<file path="config.mk">
export PLATFORM = ihp-sg13g2
export DESIGN_NAME = xt_lb_bridge
export DESIGN_NICKNAME = d
export VERILOG_FILES = /design/src/rtl/xt_lb_bridge_pkg.sv /design/src/rtl/xt_lb_watchdog.sv /design/src/rtl/xt_lb_bridge.sv
export SDC_FILE = /design/constraint.sdc
export NUM_CORES = 1
export LEC_CHECK = 0
export ABC_AREA = 1
export BUFFER_PORTS_ARGS = -buffer_cell sg13g2_buf_2
export CORE_MARGIN = 25
export CORE_UTILIZATION = 48
export CTS_CLUSTER_DIAMETER = 200
export DETAILED_ROUTE_END_ITERATION = 7
export PLACE_DENSITY = 0.88
export RECOVER_POWER = 50
export SETUP_SLACK_MARGIN = 0.5
export SLEW_MARGIN = 20
export SYNTH_ARGS = -nofsm -noshare
export SYNTH_HDL_FRONTEND = slang
export SYNTH_SLANG_ARGS = --single-unit
</file>
<file path="constraint.sdc">
create_clock -name hb_clk -period 3 [get_ports hb_clk]
set_input_delay 0.6 -clock hb_clk [delete_from_list [all_inputs] [get_ports hb_clk]]
set_output_delay 0.6 -clock hb_clk [all_outputs]
set_load 0.01 [all_outputs]
</file>
<file path="src/rtl/xt_lb_bridge_pkg.sv">
// rtl/xt_lb_bridge_pkg.sv - shared types and constants for the HB-to-LB bridge
package xt_lb_bridge_pkg;

    localparam int LB_ADDR_MAX = 32;
    localparam int LB_DATA_MAX = 64;
    localparam logic [LB_DATA_MAX-1:0] LB_ERR_RDATA = '1;

    typedef enum logic [1:0] {
        LB_IDLE,
        LB_READ,
        LB_WRITE,
        LB_DONE
    } lb_bridge_state_e;

    // Sized for the widest bus; instances use the low ADDR_WIDTH/DATA_WIDTH bits.
    typedef struct packed {
        logic [LB_ADDR_MAX-1:0] raddr;
        logic [LB_ADDR_MAX-1:0] waddr;
        logic [LB_DATA_MAX-1:0] wdata;
        logic [1:0]             width;
        logic                   ren;
        logic                   wen;
    } lb_req_t;

endpackage

</file>
<file path="src/rtl/xt_lb_watchdog.sv">
// rtl/xt_lb_watchdog.sv - wait-state counter flagging the last permitted cycle
module xt_lb_watchdog #(
    parameter int TIMEOUT_CYCLES = 64
) (
    input  logic clk,
    input  logic rst,
    input  logic i_clear,
    input  logic i_enable,
    output logic o_expired
);

    localparam int CNT_W = (TIMEOUT_CYCLES > 1) ? $clog2(TIMEOUT_CYCLES) : 1;
    localparam logic [CNT_W-1:0] LAST = CNT_W'(TIMEOUT_CYCLES - 1);

    logic [CNT_W-1:0] r_count;

    always_ff @(posedge clk or posedge rst) begin
        if (rst) begin
            r_count <= '0;
        end else if (i_clear) begin
            r_count <= '0;
        end else if (i_enable) begin
            r_count <= r_count + 1'b1;
        end
    end

    // A zero timeout leaves the counter free-running but never reports expiry.
    assign o_expired = (TIMEOUT_CYCLES != 0) && i_enable && (r_count == LAST);

endmodule

</file>
<file path="src/rtl/xt_lb_bridge.sv">
// rtl/xt_lb_bridge.sv - one HB access to LB strobes with slave select, wait states and timeout
module xt_lb_bridge
    import xt_lb_bridge_pkg::*;
#(
    parameter int SLAVE_NUM      = 4,
    parameter int ADDR_WIDTH     = 12,
    parameter int DATA_WIDTH     = 32,
    parameter int TIMEOUT_CYCLES = 64
) (
    input  logic                  hb_clk,
    input  logic                  rst,
    input  logic                  hb_ren,
    input  logic                  hb_wen,
    input  logic [ADDR_WIDTH-1:0] hb_raddr,
    input  logic [ADDR_WIDTH-1:0] hb_waddr,
    input  logic [DATA_WIDTH-1:0] hb_wdata,
    input  logic [1:0]            hb_write_width,
    output logic                  hb_busy,
    output logic [DATA_WIDTH-1:0] hb_rdata,
    output logic                  hb_read_finish,
    output logic                  hb_write_finish,
    output logic                  hb_error,
    output logic                  lb_ren,
    output logic                  lb_wen,
    output logic [ADDR_WIDTH-1:0] lb_addr,
    output logic [DATA_WIDTH-1:0] lb_wdata,
    output logic [1:0]            lb_write_width,
    output logic [SLAVE_NUM-1:0]  lb_sel,
    input  logic [DATA_WIDTH-1:0] lb_data_in [SLAVE_NUM],
    input  logic [SLAVE_NUM-1:0]  lb_ready
);

    localparam int IDX_W = (SLAVE_NUM > 1) ? $clog2(SLAVE_NUM) : 1;

    lb_bridge_state_e r_state;
    lb_bridge_state_e w_next;
    lb_req_t          r_req;
    logic             r_err;
    logic [DATA_WIDTH-1:0] r_rdata;

    logic [ADDR_WIDTH-1:0] w_raddr;
    logic [ADDR_WIDTH-1:0] w_waddr;
    logic [ADDR_WIDTH-1:0] w_addr;
    logic [IDX_W-1:0]      w_idx;
    logic                  w_idx_ok;
    logic                  w_active;
    logic                  w_rdy;
    logic                  w_expired;
    logic                  w_unused;

    assign w_raddr  = r_req.raddr[ADDR_WIDTH-1:0];
    assign w_waddr  = r_req.waddr[ADDR_WIDTH-1:0];
    assign w_active = (r_state == LB_READ) || (r_state == LB_WRITE);
    assign w_addr   = (r_state == LB_WRITE) ? w_waddr : w_raddr;
    assign w_idx    = w_addr[ADDR_WIDTH-1 -: IDX_W];
    assign w_idx_ok = (32'(w_idx) < SLAVE_NUM);
    // Only the selected slave's ready counts; others may toggle freely.
    assign w_rdy    = w_idx_ok && lb_ready[w_idx];
    assign w_unused = ^{r_req.raddr, r_req.waddr, r_req.wdata};

    xt_lb_watchdog #(
        .TIMEOUT_CYCLES (TIMEOUT_CYCLES)
    ) u_watchdog (
        .clk       (hb_clk),
        .rst       (rst),
        .i_clear   (w_next != r_state),
        .i_enable  (w_active),
        .o_expired (w_expired)
    );

    always_comb begin
        w_next = r_state;
        case (r_state)
            LB_IDLE: begin
                if (hb_ren) begin
                    w_next = LB_READ;
                end else if (hb_wen) begin
                    w_next = LB_WRITE;
                end
            end
            LB_READ: begin
                if (!w_idx_ok) begin
                    w_next = LB_DONE;
                end else if (w_rdy) begin
                    w_next = r_req.wen ? LB_WRITE : LB_DONE;
                end else if (w_expired) begin
                    w_next = LB_DONE;
                end
            end
            LB_WRITE: begin
                if (!w_idx_ok || w_rdy || w_expired) begin
                    w_next = LB_DONE;
                end
            end
            default: w_next = LB_IDLE;
        endcase
    end

    always_ff @(posedge hb_clk or posedge rst) begin
        if (rst) begin
            r_state <= LB_IDLE;
            r_req   <= '0;
            r_err   <= 1'b0;
            r_rdata <= '0;
        end else begin
            r_state <= w_next;
            case (r_state)
                LB_IDLE: begin
                    if (hb_ren || hb_wen) begin
                        r_req.raddr <= LB_ADDR_MAX'(hb_raddr);
                        r_req.waddr <= LB_ADDR_MAX'(hb_waddr);
                        r_req.wdata <= LB_DATA_MAX'(hb_wdata);
                        r_req.width <= hb_write_width;
                        r_req.ren   <= hb_ren;
                        r_req.wen   <= hb_wen;
                        r_err       <= 1'b0;
                    end
                end
                LB_READ: begin
                    if (!w_idx_ok || (!w_rdy && w_expired)) begin
                        r_err   <= 1'b1;
                        r_rdata <= LB_ERR_RDATA[DATA_WIDTH-1:0];
                    end else if (w_rdy) begin
                        r_rdata <= lb_data_in[w_idx];
                    end
                end
                LB_WRITE: begin
                    if (!w_idx_ok || (!w_rdy && w_expired)) begin
                        r_err <= 1'b1;
                    end
                end
                default: ;
            endcase
        end
    end

    assign hb_busy         = (r_state != LB_IDLE);
    assign hb_rdata        = r_rdata;
    assign hb_read_finish  = (r_state == LB_DONE) && r_req.ren;
    assign hb_write_finish = (r_state == LB_DONE) && r_req.wen;
    assign hb_error        = (r_state == LB_DONE) && r_err;

    assign lb_ren         = (r_state == LB_READ) && w_idx_ok;
    assign lb_wen         = (r_state == LB_WRITE) && w_idx_ok;
    assign lb_sel         = (w_active && w_idx_ok) ? (SLAVE_NUM'(1) << w_idx) : '0;
    assign lb_addr        = w_active ? w_addr : '0;
    assign lb_wdata       = r_req.wdata[DATA_WIDTH-1:0];
    assign lb_write_width = r_req.width;

endmodule
</file>
## Word level (Yosys, flattened, before mapping)

Cells that the tools add are included.

- $add $sub $neg: 1
- Magnitude comparators: 2
- Eq/ne operators: 7
- Shift-type cells: 1
- Muxes and demuxes: 22
- Bitwise operators: 1
- Reductions and logical operators: 18

Operators by type and width:

| cell | count |
|---|---|
| $mux 32 | 4 |
| $bmux 32 s2 | 1 |
| $mux 12 | 2 |
| $mux 6 | 2 |
| $mux 2 | 5 |
| $reduce_bool 2->1 | 4 |
| $add 6x1->6 const B | 1 |
| $eq 6x6->1 const B | 1 |
| $pmux 2 s3 | 1 |
| $logic_and 1x1->1 | 5 |
| $eq 2x2->1 const B | 2 |
| $mux 1 | 4 |
| $mux 4 | 1 |
| $reduce_and 2->1 | 2 |
| $shl 1x2->4 const A | 1 |
| $ge 3x3->1 const B | 1 |
| $logic_or 1x1->1 | 3 |
| $lt 2x3->1 const B | 1 |
| $not 2->3 | 1 |
| $reduce_and 3->1 | 1 |
| $bmux 1 s2 | 1 |
| $eq 2x1->1 const B | 1 |
| $logic_not 2->1 | 1 |
| $ne 2x1->1 const B | 1 |
| other kinds (5) | 5 |

- Bits in registers: 101
- Output and inout port bits: 88
- Logic and storage cells: 62

## Logic depth before layout (Yosys ltp)

Gate-level depths: netlist of run 1.

- Depth after elaboration: 9
- Mapped depth: 15
- Depth with buffers taken out: 14

## By module

A second synthesis of run 1 with hierarchy kept.

- Cells, all modules: 563
- Area, all modules: 9323.6 sq um

By module, submodules not included:

| module | instances | cells each | area each (sq um) | seq. area each (sq um) |
|---|---|---|---|---|
| xt_lb_bridge | 1 | 529 | 8802.9 | 4653.9 |
| xt_lb_watchdog | 1 | 34 | 520.7 | 293.9 |

## Worst setup path before layout of run 1

OpenSTA, ideal clock, no wires.

- Path type: in2reg
- From: input lb_ready[2]
- To: register r_rdata[0], in the netlist hb_rdata[0]
- Setup time: 127 ps
- Arrival: 1211 ps
- Required time: 2873 ps
- Slack: 1662 ps
- Cell stages on the path: 9
- Buffers on the path: 2
- Cells stage by stage: nand3_1 > nand2_2 > nor2_2 > nand2b_1 > buf_2 > buf_8 > nand2_1 > a221oi_1 > a21oi_1

- Longest elaborated chain between the ends: 6
- Elaborated cells on any way between the ends: 7
- Classes of those cells: 3 x mux; 4 x reduce/logical

Ends and longest elaborated chain:

| what | RTL line | text |
|---|---|---|
| from (decl) | xt_lb_bridge.sv:30 | `input logic [SLAVE_NUM-1:0] lb_ready` |
| $bmux 1 s2 (*) | xt_lb_bridge.sv:58 | `assign w_rdy = w_idx_ok && lb_ready[w_idx];` |
| $mux 1 (not written as such) (*) | xt_lb_bridge.sv:58 |  |
| $logic_not 1->1 | xt_lb_bridge.sv:120 | `if (!w_idx_ok \|\| (!w_rdy && w_expired)) begin` |
| $logic_and 1x1->1 | xt_lb_bridge.sv:120 |  |
| $reduce_bool 2->1 (no source line) | -- |  |
| $reduce_and 2->1 (no source line) | -- |  |
| to (signal assigned) | xt_lb_bridge.sv:122 | `r_rdata <= LB_ERR_RDATA[DATA_WIDTH-1:0];` |
| to (signal assigned) | xt_lb_bridge.sv:124 | `r_rdata <= lb_data_in[w_idx];` |
| to (decl) | xt_lb_bridge.sv:39 | `logic [DATA_WIDTH-1:0] r_rdata;` |

Mark *: on every way between the ends. The rest lies on a longest branch, timed or not. The select of a mux whose other input is x is not followed.
A chain may end at the register's enable or synchronous reset.

## Worst setup path in the final report of run 1

- From: register r_state[0]
- To: output lb_addr[7]

- Longest elaborated chain between the ends: 3
- Elaborated cells on any way between the ends: 5
- Classes of those cells: 2 x eq/ne; 2 x mux; 1 x reduce/logical

Ends and longest elaborated chain:

| what | RTL line | text |
|---|---|---|
| from (decl) | xt_lb_bridge.sv:35 | `lb_bridge_state_e r_state;` |
| from (signal assigned) | xt_lb_bridge.sv:106 | `r_state <= w_next;` |
| $eq 2x2->1 or $eq 2x1->1 (tied branches) | xt_lb_bridge.sv:53, xt_lb_bridge.sv:54 |  |
| $mux 12 or $logic_or 1x1->1 (tied branches) | xt_lb_bridge.sv:54, xt_lb_bridge.sv:53 |  |
| $mux 12 (*) | xt_lb_bridge.sv:146 | `assign lb_addr = w_active ? w_addr : '0;` |
| to (decl) | xt_lb_bridge.sv:25 | `output logic [ADDR_WIDTH-1:0] lb_addr,` |

Mark *: on every way between the ends. The rest lies on a longest branch, timed or not.

==> results of run 1 <==
layer usage:
metal	global-route usage (%)	vias to the layer above	wire length [um]
Metal5	0	-	0
Metal4	0	0	549
Metal3	15.7	113	12100
Metal1	-	2483	-
Metal2	22.0	2224	12800
kinds of logic after synthesis:
| kind of cell | synth area share, % |
|---|---|
| and+or+nand+nor | 14.0 |
| xor gates and xnor gates | 0.790 |
| DFF | 53.8 |
| muxes | 9.08 |
| buffers and inverters | 7.64 |
| AOI/OAI and AO/OA | 14.7 |
final timing paths:
path,depth (start not counted),slack (ps),endpoint,start
max,6,1100,lb_addr[7],r_state[0]
min,2,290,r_req[77],r_req[77]
max reg2reg,15,1190,hb_rdata[13],r_state[1]
min reg2reg,2,290,r_req[77],r_req[77]
max in group asynchronous,5,1620,hb_rdata[6],rst
min in group asynchronous,2,570,lb_wdata[0],rst
state kept, by name, summed over array words and instances (netlist names):
| signal | count |
|---|---|
| lb_wdata | 32 |
| r_err | 1 |
| hb_rdata | 32 |
| lb_write_width | 2 |
| u_watchdog.r_count | 6 |
| r_req | 26 |
| r_state | 2 |
final cells by class:
| type | instances | area share [%] |
|---|---|---|
| Clock inverter | 11 | 0.500 |
| Multi-Input combinational cell | 334 | 29.6 |
| Clock buffer | 17 | 3.27 |
| Inverter | 23 | 1.18 |
| Sequential cell | 101 | 41.3 |
| Timing Repair Buffer | 341 | 24.1 |
synthesized netlist by cell type:
cell	instances
a21oi_1	44
a221oi_1	32
a22oi_1	32
buf_1	58
buf_2	5
buf_8	4
dfrbpq_1	101
inv_1	20
inv_4	3
mux2_1	46
nand2_1	66
nand2_2	10
nand2b_1	4
nand3_1	7
nand3b_1	1
nand4_1	6
nor2_1	51
nor2_2	5
nor2b_1	2
nor3_1	7
nor3_2	1
o21ai_1	15
xnor2_1	2
xor2_1	3
worst register-to-register path, delay by kind of cell (launching register included):
family	cells	stage delay [ps]
DFF	1	270
buffers and inverters	4	570
AOI/OAI and AO/OA	1	60
and+or+nand+nor	10	780
where the power goes:
part	total, W	internal (W)	switching (W)
sequential	0.00289	0.00269	0.000198
combinational	0.00244	0.00104	0.00141
clock	0.000748	0.000413	0.000335
stage by stage:
stage	std cells	worst slack (ps)	hold WS (ps)	power, W
2_1_floorplan	525	1310	271	0.00450
3_3_place_gp	799	1130	285	0.00539
3_5_place_dp	799	1120	284	0.00546
4_1_cts	827	1050	295	0.00621
5_1_grt	827	971	315	0.00645
6_report	827	1100	293	0.00608
==> impl_metrics.json, run 1 <==
{
  "ant_nets": 0,
  "synth_area_leaders": "dfrbpq_1 (54%), mux2_1 (9.1%), nand2_1 (5.2%)",
  "fmax_mhz": 526,
  "num_vias": 4820,
  "setup_viol": 0,
  "first_pass_iters": 4,
  "final_hold_viol_count": 0,
  "coreArea_mm2": 0.0187,
  "start_kind": "flip-flop",
  "grt_pass1_vias": 4950,
  "diodes": 0,
  "routed_wl_mm": 25.4,
  "multi_input_area_mm2": 0.00354,
  "critPathRequiredTime_ps": 2400,
  "tns_ps": 0,
  "cts_resized": 0,
  "arrival_ps": 1300,
  "syn_area_per_cell_um2": 17.5,
  "slew_headroom_pct": 77.7,
  "fin_crit_sh_pct": 63.4,
  "finish.instance_area_mm2": 0.0120,
  "fanout_violations": 1,
  "hold_path_class": "reg2reg",
  "post_dp_cell_area_mm2": 0.0116,
  "layout.nets": 1012,
  "synth.largest_area_cell": "dfrbpq_1",
  "cpPeakStageDelay_ps": 240,
  "h-tree-depth": 4,
  "drive_gt1_share_pct": 31.0,
  "avgViaCountPerCell": 5.83,
  "cts-root-buf": "buf_4",
  "finalMaxSlewViolations": 0,
  "syn_nets": 719,
  "crit_slowest_cell": "dfrbpq_1",
  "wire_per_inst_um": 30.8,
  "cts_made_buffers": 17,
  "synth.distinct_cells": 24,
  "crit_chain": "inv_4 > nor2_2 > buf_1 > nand2_1 > o21ai_1 > buf_2",
  "start_util_pct": 49.0,
  "track_usage_pct": 9.27,
  "die-area_mm2": 0.0355,
  "critPathBufInv": 3,
  "die_w_um": 188,
  "clkTransAtPathRegs_ps": 40,
  "drcViolationCount": 0,
  "leakagePower_nw": 501,
  "row_count": 36,
  "power_density_mw_per_mm2": 508,
  "clock_sinks": 101,
  "fin_util_pct": 63.9,
  "status": "finished, violations left",
  "gp_congestion": 0.631,
  "worst_path_dominant_cell_family": "buffers and inverters",
  "antenna_found_initial": 0,
  "ys_ff_latch": 101,
  "grt_pass1_wl_mm": 37.1,
  "port_buffers": 281,
  "cts_hold_repair.buffers": 0,
  "drv_cap": 0,
  "n_fill_cell": 989,
  "ys_warn_count": 1,
  "syn2layout_area_growth_pct": 30.2,
  "grt_overflow": 0,
  "violations": "max-fanout violations",
  "syn_inst": 525,
  "grt_max_degree": 17,
  "finalCriticalPeriod_ps": 1900,
  "final_common_cell": "buf_2",
  "num_tap_cells": 0,
  "regArea_mm2": 0.00495,
  "worstPathMaxFanout": 8,
  "ys_seq_area_share_pct": 53.8,
  "ios": 282,
  "end_kind": "primary output",
  "insertion_delay_ps": 330,
  "tightestPinTransition_ps": 560,
  "final_cell_mix": "buf_2 (219), buf_1 (121), dfrbpq_1 (101)",
  "die_h_um": 188,
  "hpwl_mm": 22.2,
  "yosysTopAreaCellShare_pct": 53.8,
  "rsz0062_at_grt": "false",
  "cts_setup_buffers": 0,
  "synth_area_mm2": 0.00919,
  "skew_ps": 7.45,
  "vdd_drop_max_mv": 6.35,
  "cts_tree": "built",
  "crit_type": "reg2out",
  "cts_buffer_depth": 2,
  "drt-initial-drc-count": 342
}
Note: power is estimated with default switching activity, not from simulation.
==> run 2: changes to the inputs <==
Settings changed: CORE_UTILIZATION 48 to 43, PLACE_DENSITY 0.88 to 0.83.
Clock period 3 ns to 1.75 ns, I/O delays scaled along.
==> impl_metrics.json, run 2 (synthesis results as in run 1) <==
{
  "status": "finished, violations left",
  "violations": "max-fanout violations",
  "leakagePower_nw": 571,
  "syn2layout_area_growth_pct": 51.0,
  "reg2regPathDepth": 15,
  "fanout_violations": 1,
  "rrSetupSlack_ps": 220,
  "grt_max_degree": 17,
  "clock_sinks": 101,
  "min-delay-start": "hb_waddr[2]",
  "cts-root-buf": "buf_8",
  "r2r_start": "r_state[0]",
  "crit_type": "reg2out",
  "insertion_delay_ps": 290,
  "grt_overflow": 0,
  "coreArea_mm2": 0.0209,
  "row_count": 38,
  "hold_path_class": "in2reg",
  "cts_buffer_depth": 2,
  "arrival_ps": 1190,
  "fmax_mhz": 649,
  "finalMaxSlewViolations": 0,
  "wire_per_inst_um": 31.5,
  "hpwl_mm": 22.2,
  "port_buffers": 281,
  "grt_pass1_wl_mm": 40.5,
  "num_tap_cells": 0,
  "ios": 282,
  "slew_headroom_pct": 90.0,
  "num_vias": 5152,
  "power_density_mw_per_mm2": 918,
  "final_cell_mix": "buf_2 (255), buf_1 (124), dfrbpq_1 (99)",
  "antenna_found_initial": 0,
  "die-area_mm2": 0.0385,
  "routed_wl_mm": 28.4,
  "n_fill_cell": 983,
  "diodes": 0,
  "h-tree-depth": 4,
  "skew_ps": 4.19,
  "rsz0062_at_grt": "true",
  "gp_congestion": 0.653,
  "drv_cap": 0,
  "vdd_drop_max_mv": 16.1,
  "cts_tree": "built",
  "die_w_um": 196,
  "end_kind": "primary output",
  "drive_gt1_share_pct": 44.2,
  "ant_nets": 0,
  "layout.nets": 1085,
  "finish.instance_area_mm2": 0.0139,
  "final_hold_viol_count": 0,
  "fin_util_pct": 66.4,
  "final_common_cell": "buf_2",
  "cts_made_buffers": 17,
  "fin_crit_sh_pct": 88.0,
  "tns_ps": 0,
  "post_dp_cell_area_mm2": 0.0118,
  "finalCriticalPeriod_ps": 1540,
  "avgViaCountPerCell": 5.72,
  "start_util_pct": 44.0,
  "report.power.total_w": 0.0127,
  "track_usage_pct": 9.34,
  "drt-initial-drc-count": 327,
  "worstPathMaxFanout": 6,
  "holdPathStages": 3,
  "clkTransAtPathRegs_ps": 30,
  "drcViolationCount": 0,
  "die_h_um": 196,
  "setup_viol": 0,
  "first_pass_iters": 4,
  "grt_pass1_vias": 5389,
  "r2r-end": "u_watchdog.r_count[1]",
  "critPathRequiredTime_ps": 1400,
  "min_to": "r_req[70]",
  "tightestPinTransition_ps": 250,
  "start_kind": "flip-flop"
}
==> run 2: changes by cell type in the layout (fill, tap and decap cells not counted), sizes merged <==
cell	previous run	this run
buf	358	431
==> run 2: final cells by class <==
cell class	instances	area, um2	share of cell area, %
clock inverter	11	59.9	0.431
multi-input combinational	334	3810	27.5
clock buffer	17	749	5.40
inverter	23	143	1.03
timing repair buffer	414	4160	30.0
sequential	101	4950	35.7
==> run 2: layer usage <==
layer	GRT usage, %	vias up	routed length (um)
Metal4	0.274	0	869
Metal3	15.8	134	13300
Metal2	21.9	2381	14200
Metal1	-	2637	-
Metal5	0	-	0
==> run 2: power by group <==
part,total (W),switching [W],internal (W)
combinational,0.00565,0.00288,0.00276
clock,0.00208,0.000696,0.00139
sequential,0.00501,0.000380,0.00463
==> run 2: worst max-delay path by stage <==
stage          cells after the start  slack [ps]                     to  startpoint
4_1_cts                            6         330             lb_addr[4]  r_state[0]
3_5_place_dp                      11         120            hb_rdata[4]  r_state[1]
6_report                           8         210              lb_sel[2]  r_state[0]
2_1_floorplan                     15         470  u_watchdog.r_count[2]  r_state[1]
3_3_place_gp                       9         190            hb_rdata[4]  r_state[1]
5_1_grt                           14         130  u_watchdog.r_count[1]  r_state[0]
==> run 2: timing repair <==
action / in CTS / in global routing
hold buffers: 0 / 0
setup buffers: 44 / 17
endpoints found under the hold margin: 0 / 0
pin swaps: 45 / 35
setup endpoints to repair: 57 / 85
resized for setup: 124 / 24
==> run 2: critical path, stage by stage, from the launching register on <==
cell and delay, ps:
dfrbpq_1 240, inv_4 50, buf_1 80, nor2_2 80, buf_1 100, nor2_2 50
buf_8 90, nor3_2 90, buf_2 110
==> run 2: metrics by stage <==
step           instances  hold slack [ps]  setup slack (ps)
6_report             900              237               210
5_1_grt              900              222               127
4_1_cts              883              222               334
3_5_place_dp         811              288               121
3_3_place_gp         811              281               189
2_1_floorplan        525              271               471
==> run 3: changes to the inputs <==
Settings changed: CORE_MARGIN 25 to unset.
==> impl_metrics.json, run 3 (synthesis results as in run 1) <==
{
  "status": "finished, violations left",
  "violations": "max-fanout violations",
  "final_common_cell": "buf_2",
  "drive_gt1_share_pct": 44.3,
  "crit_type": "reg2out",
  "grt_pass1_wl_mm": 39.5,
  "finish.instance_area_mm2": 0.0139,
  "pwr-share-clk_pct": 16.4,
  "coreArea_mm2": 0.0210,
  "top_usage_layer": "Metal2",
  "use_metal4_pct": 0.0957,
  "start_kind": "flip-flop",
  "num_vias": 5051,
  "cts_buffer_depth": 2,
  "skew_ps": 7.98,
  "cts_made_buffers": 17,
  "finalMaxSlewViolations": 0,
  "grtUsagemetal3_pct": 16.6,
  "regArea_mm2": 0.00495,
  "arrival_ps": 1140,
  "first_pass_iters": 4,
  "pre_cts_ws_ps": 80.4,
  "clock_sinks": 101,
  "final_hold_viol_count": 0,
  "internal_power_w": 0.00876,
  "clkTransAtPathRegs_ps": 30,
  "die-area_mm2": 0.0328,
  "fin_crit_sh_pct": 85.0,
  "report.power.total_w": 0.0127,
  "vdd_drop_max_mv": 13.8,
  "drt-initial-drc-count": 314,
  "ant_nets": 0,
  "diodes": 0,
  "num_tap_cells": 0,
  "setup_viol": 0,
  "n_fill_cell": 983,
  "cts-root-buf": "buf_8",
  "h-tree-depth": 4,
  "ios": 282,
  "tns_ps": 0,
  "end_kind": "primary output",
  "fmax_mhz": 672,
  "row_count": 38,
  "wire_per_inst_um": 30.3,
  "combPwrFrac_pct": 44.2,
  "hpwl_mm": 20.8,
  "gp_congestion": 0.640,
  "leakagePower_nw": 580,
  "antenna_found_initial": 0,
  "multi_input_area_mm2": 0.00382,
  "cts_tree": "built",
  "critPathRequiredTime_ps": 1400,
  "worstPathMaxFanout": 7,
  "pwr-share-seq_pct": 39.4,
  "cts_hold_repair.buffers": 0,
  "track_usage_pct": 10.6,
  "grt_pass1_vias": 5293,
  "slew_headroom_pct": 90.6,
  "routed_wl_mm": 26.8,
  "die_w_um": 181,
  "rsz0062_at_grt": "true",
  "grt_max_degree": 17,
  "finalWorstSetupSlack_ps": 262,
  "start_util_pct": 43.9,
  "drv_cap": 0,
  "drcViolationCount": 0,
  "insertion_delay_ps": 290,
  "fanout_violations": 1,
  "die_h_um": 181,
  "timing.hold.ws_ps": 233,
  "port_buffers": 281,
  "hold_path_class": "in2reg",
  "grt_use_metal2_pct": 26.9,
  "final_cell_mix": "buf_2 (253), buf_1 (111), dfrbpq_1 (100)",
  "p_sw_share_pct": 31.1,
  "syn2layout_area_growth_pct": 50.8,
  "tightestPinTransition_ps": 237,
  "power_density_mw_per_mm2": 918,
  "avgViaCountPerCell": 5.73,
  "layout.nets": 1067,
  "finalCriticalPeriod_ps": 1490,
  "switchingPower_w": 0.00396,
  "grt_overflow": 0,
  "post_dp_cell_area_mm2": 0.0117
}
==> run 3: final cells by class <==
| class | instances | area share (%) |
|---|---|---|
| Clock buffer | 17 | 5.41 |
| Clock inverter | 11 | 0.432 |
| Inverter | 23 | 1.09 |
| Multi-Input combinational cell | 334 | 27.6 |
| Sequential cell | 101 | 35.7 |
| Timing Repair Buffer | 396 | 29.8 |
==> run 3: timing repair <==
| action | CTS | global route |
|---|---|---|
| endpoints found under the setup margin | 58 | 83 |
| pin swaps | 24 | 25 |
| setup buffers | 32 | 14 |
| resized for setup | 139 | 16 |
==> run 3: power by group through the flow <==
| stage | Clock, W | Combinational, W | Sequential [W] |
|---|---|---|---|
| floorplan | 0 | 0.00275 | 0.00496 |
| global placement | 0 | 0.00427 | 0.00498 |
| detailed placement | 0 | 0.00436 | 0.00500 |
| CTS | 0.00212 | 0.00540 | 0.00502 |
| global route | 0.00220 | 0.00603 | 0.00510 |
| finish | 0.00209 | 0.00562 | 0.00501 |
==> run 3: path summary, 6_finish.rpt <==
path,to,cells past startpoint,from,slack (ps)
setup / recovery,lb_sel[3],6,r_state[0],260
setup reg to reg,hb_rdata[14],16,r_state[0],270
max in group asynchronous,hb_rdata[25],4,rst,770
hold reg to reg,r_req[76],2,r_req[76],290
min in group asynchronous,hb_rdata[26],2,rst,460
hold / removal,r_req[71],3,hb_waddr[3],230
==> run 3: worst max-delay path, stage by stage, from the launching register on <==
cell	delay (ps)
dfrbpq_1	200
buf_2	90
nor2_2	100
buf_1	110
nor2_2	80
nor3_1	130
buf_2	120
==> run 3: metrics by stage <==
stage	instances	util [%]
floorplan	525	-
global placement	808	55.9
detailed placement	808	55.9
CTS	868	65.6
global route	882	66.1
finish	882	66.1
==> run 3: metal layers <==
| layer | share of wire, % | vias to the layer above | wire length, um |
|---|---|---|---|
| Metal5 | 0 | - | 0 |
| Metal4 | 1.8 | 0 | 495 |
| Metal3 | 45 | 114 | 12000 |
| Metal2 | 53 | 2327 | 14300 |
| Metal1 | - | 2610 | - |
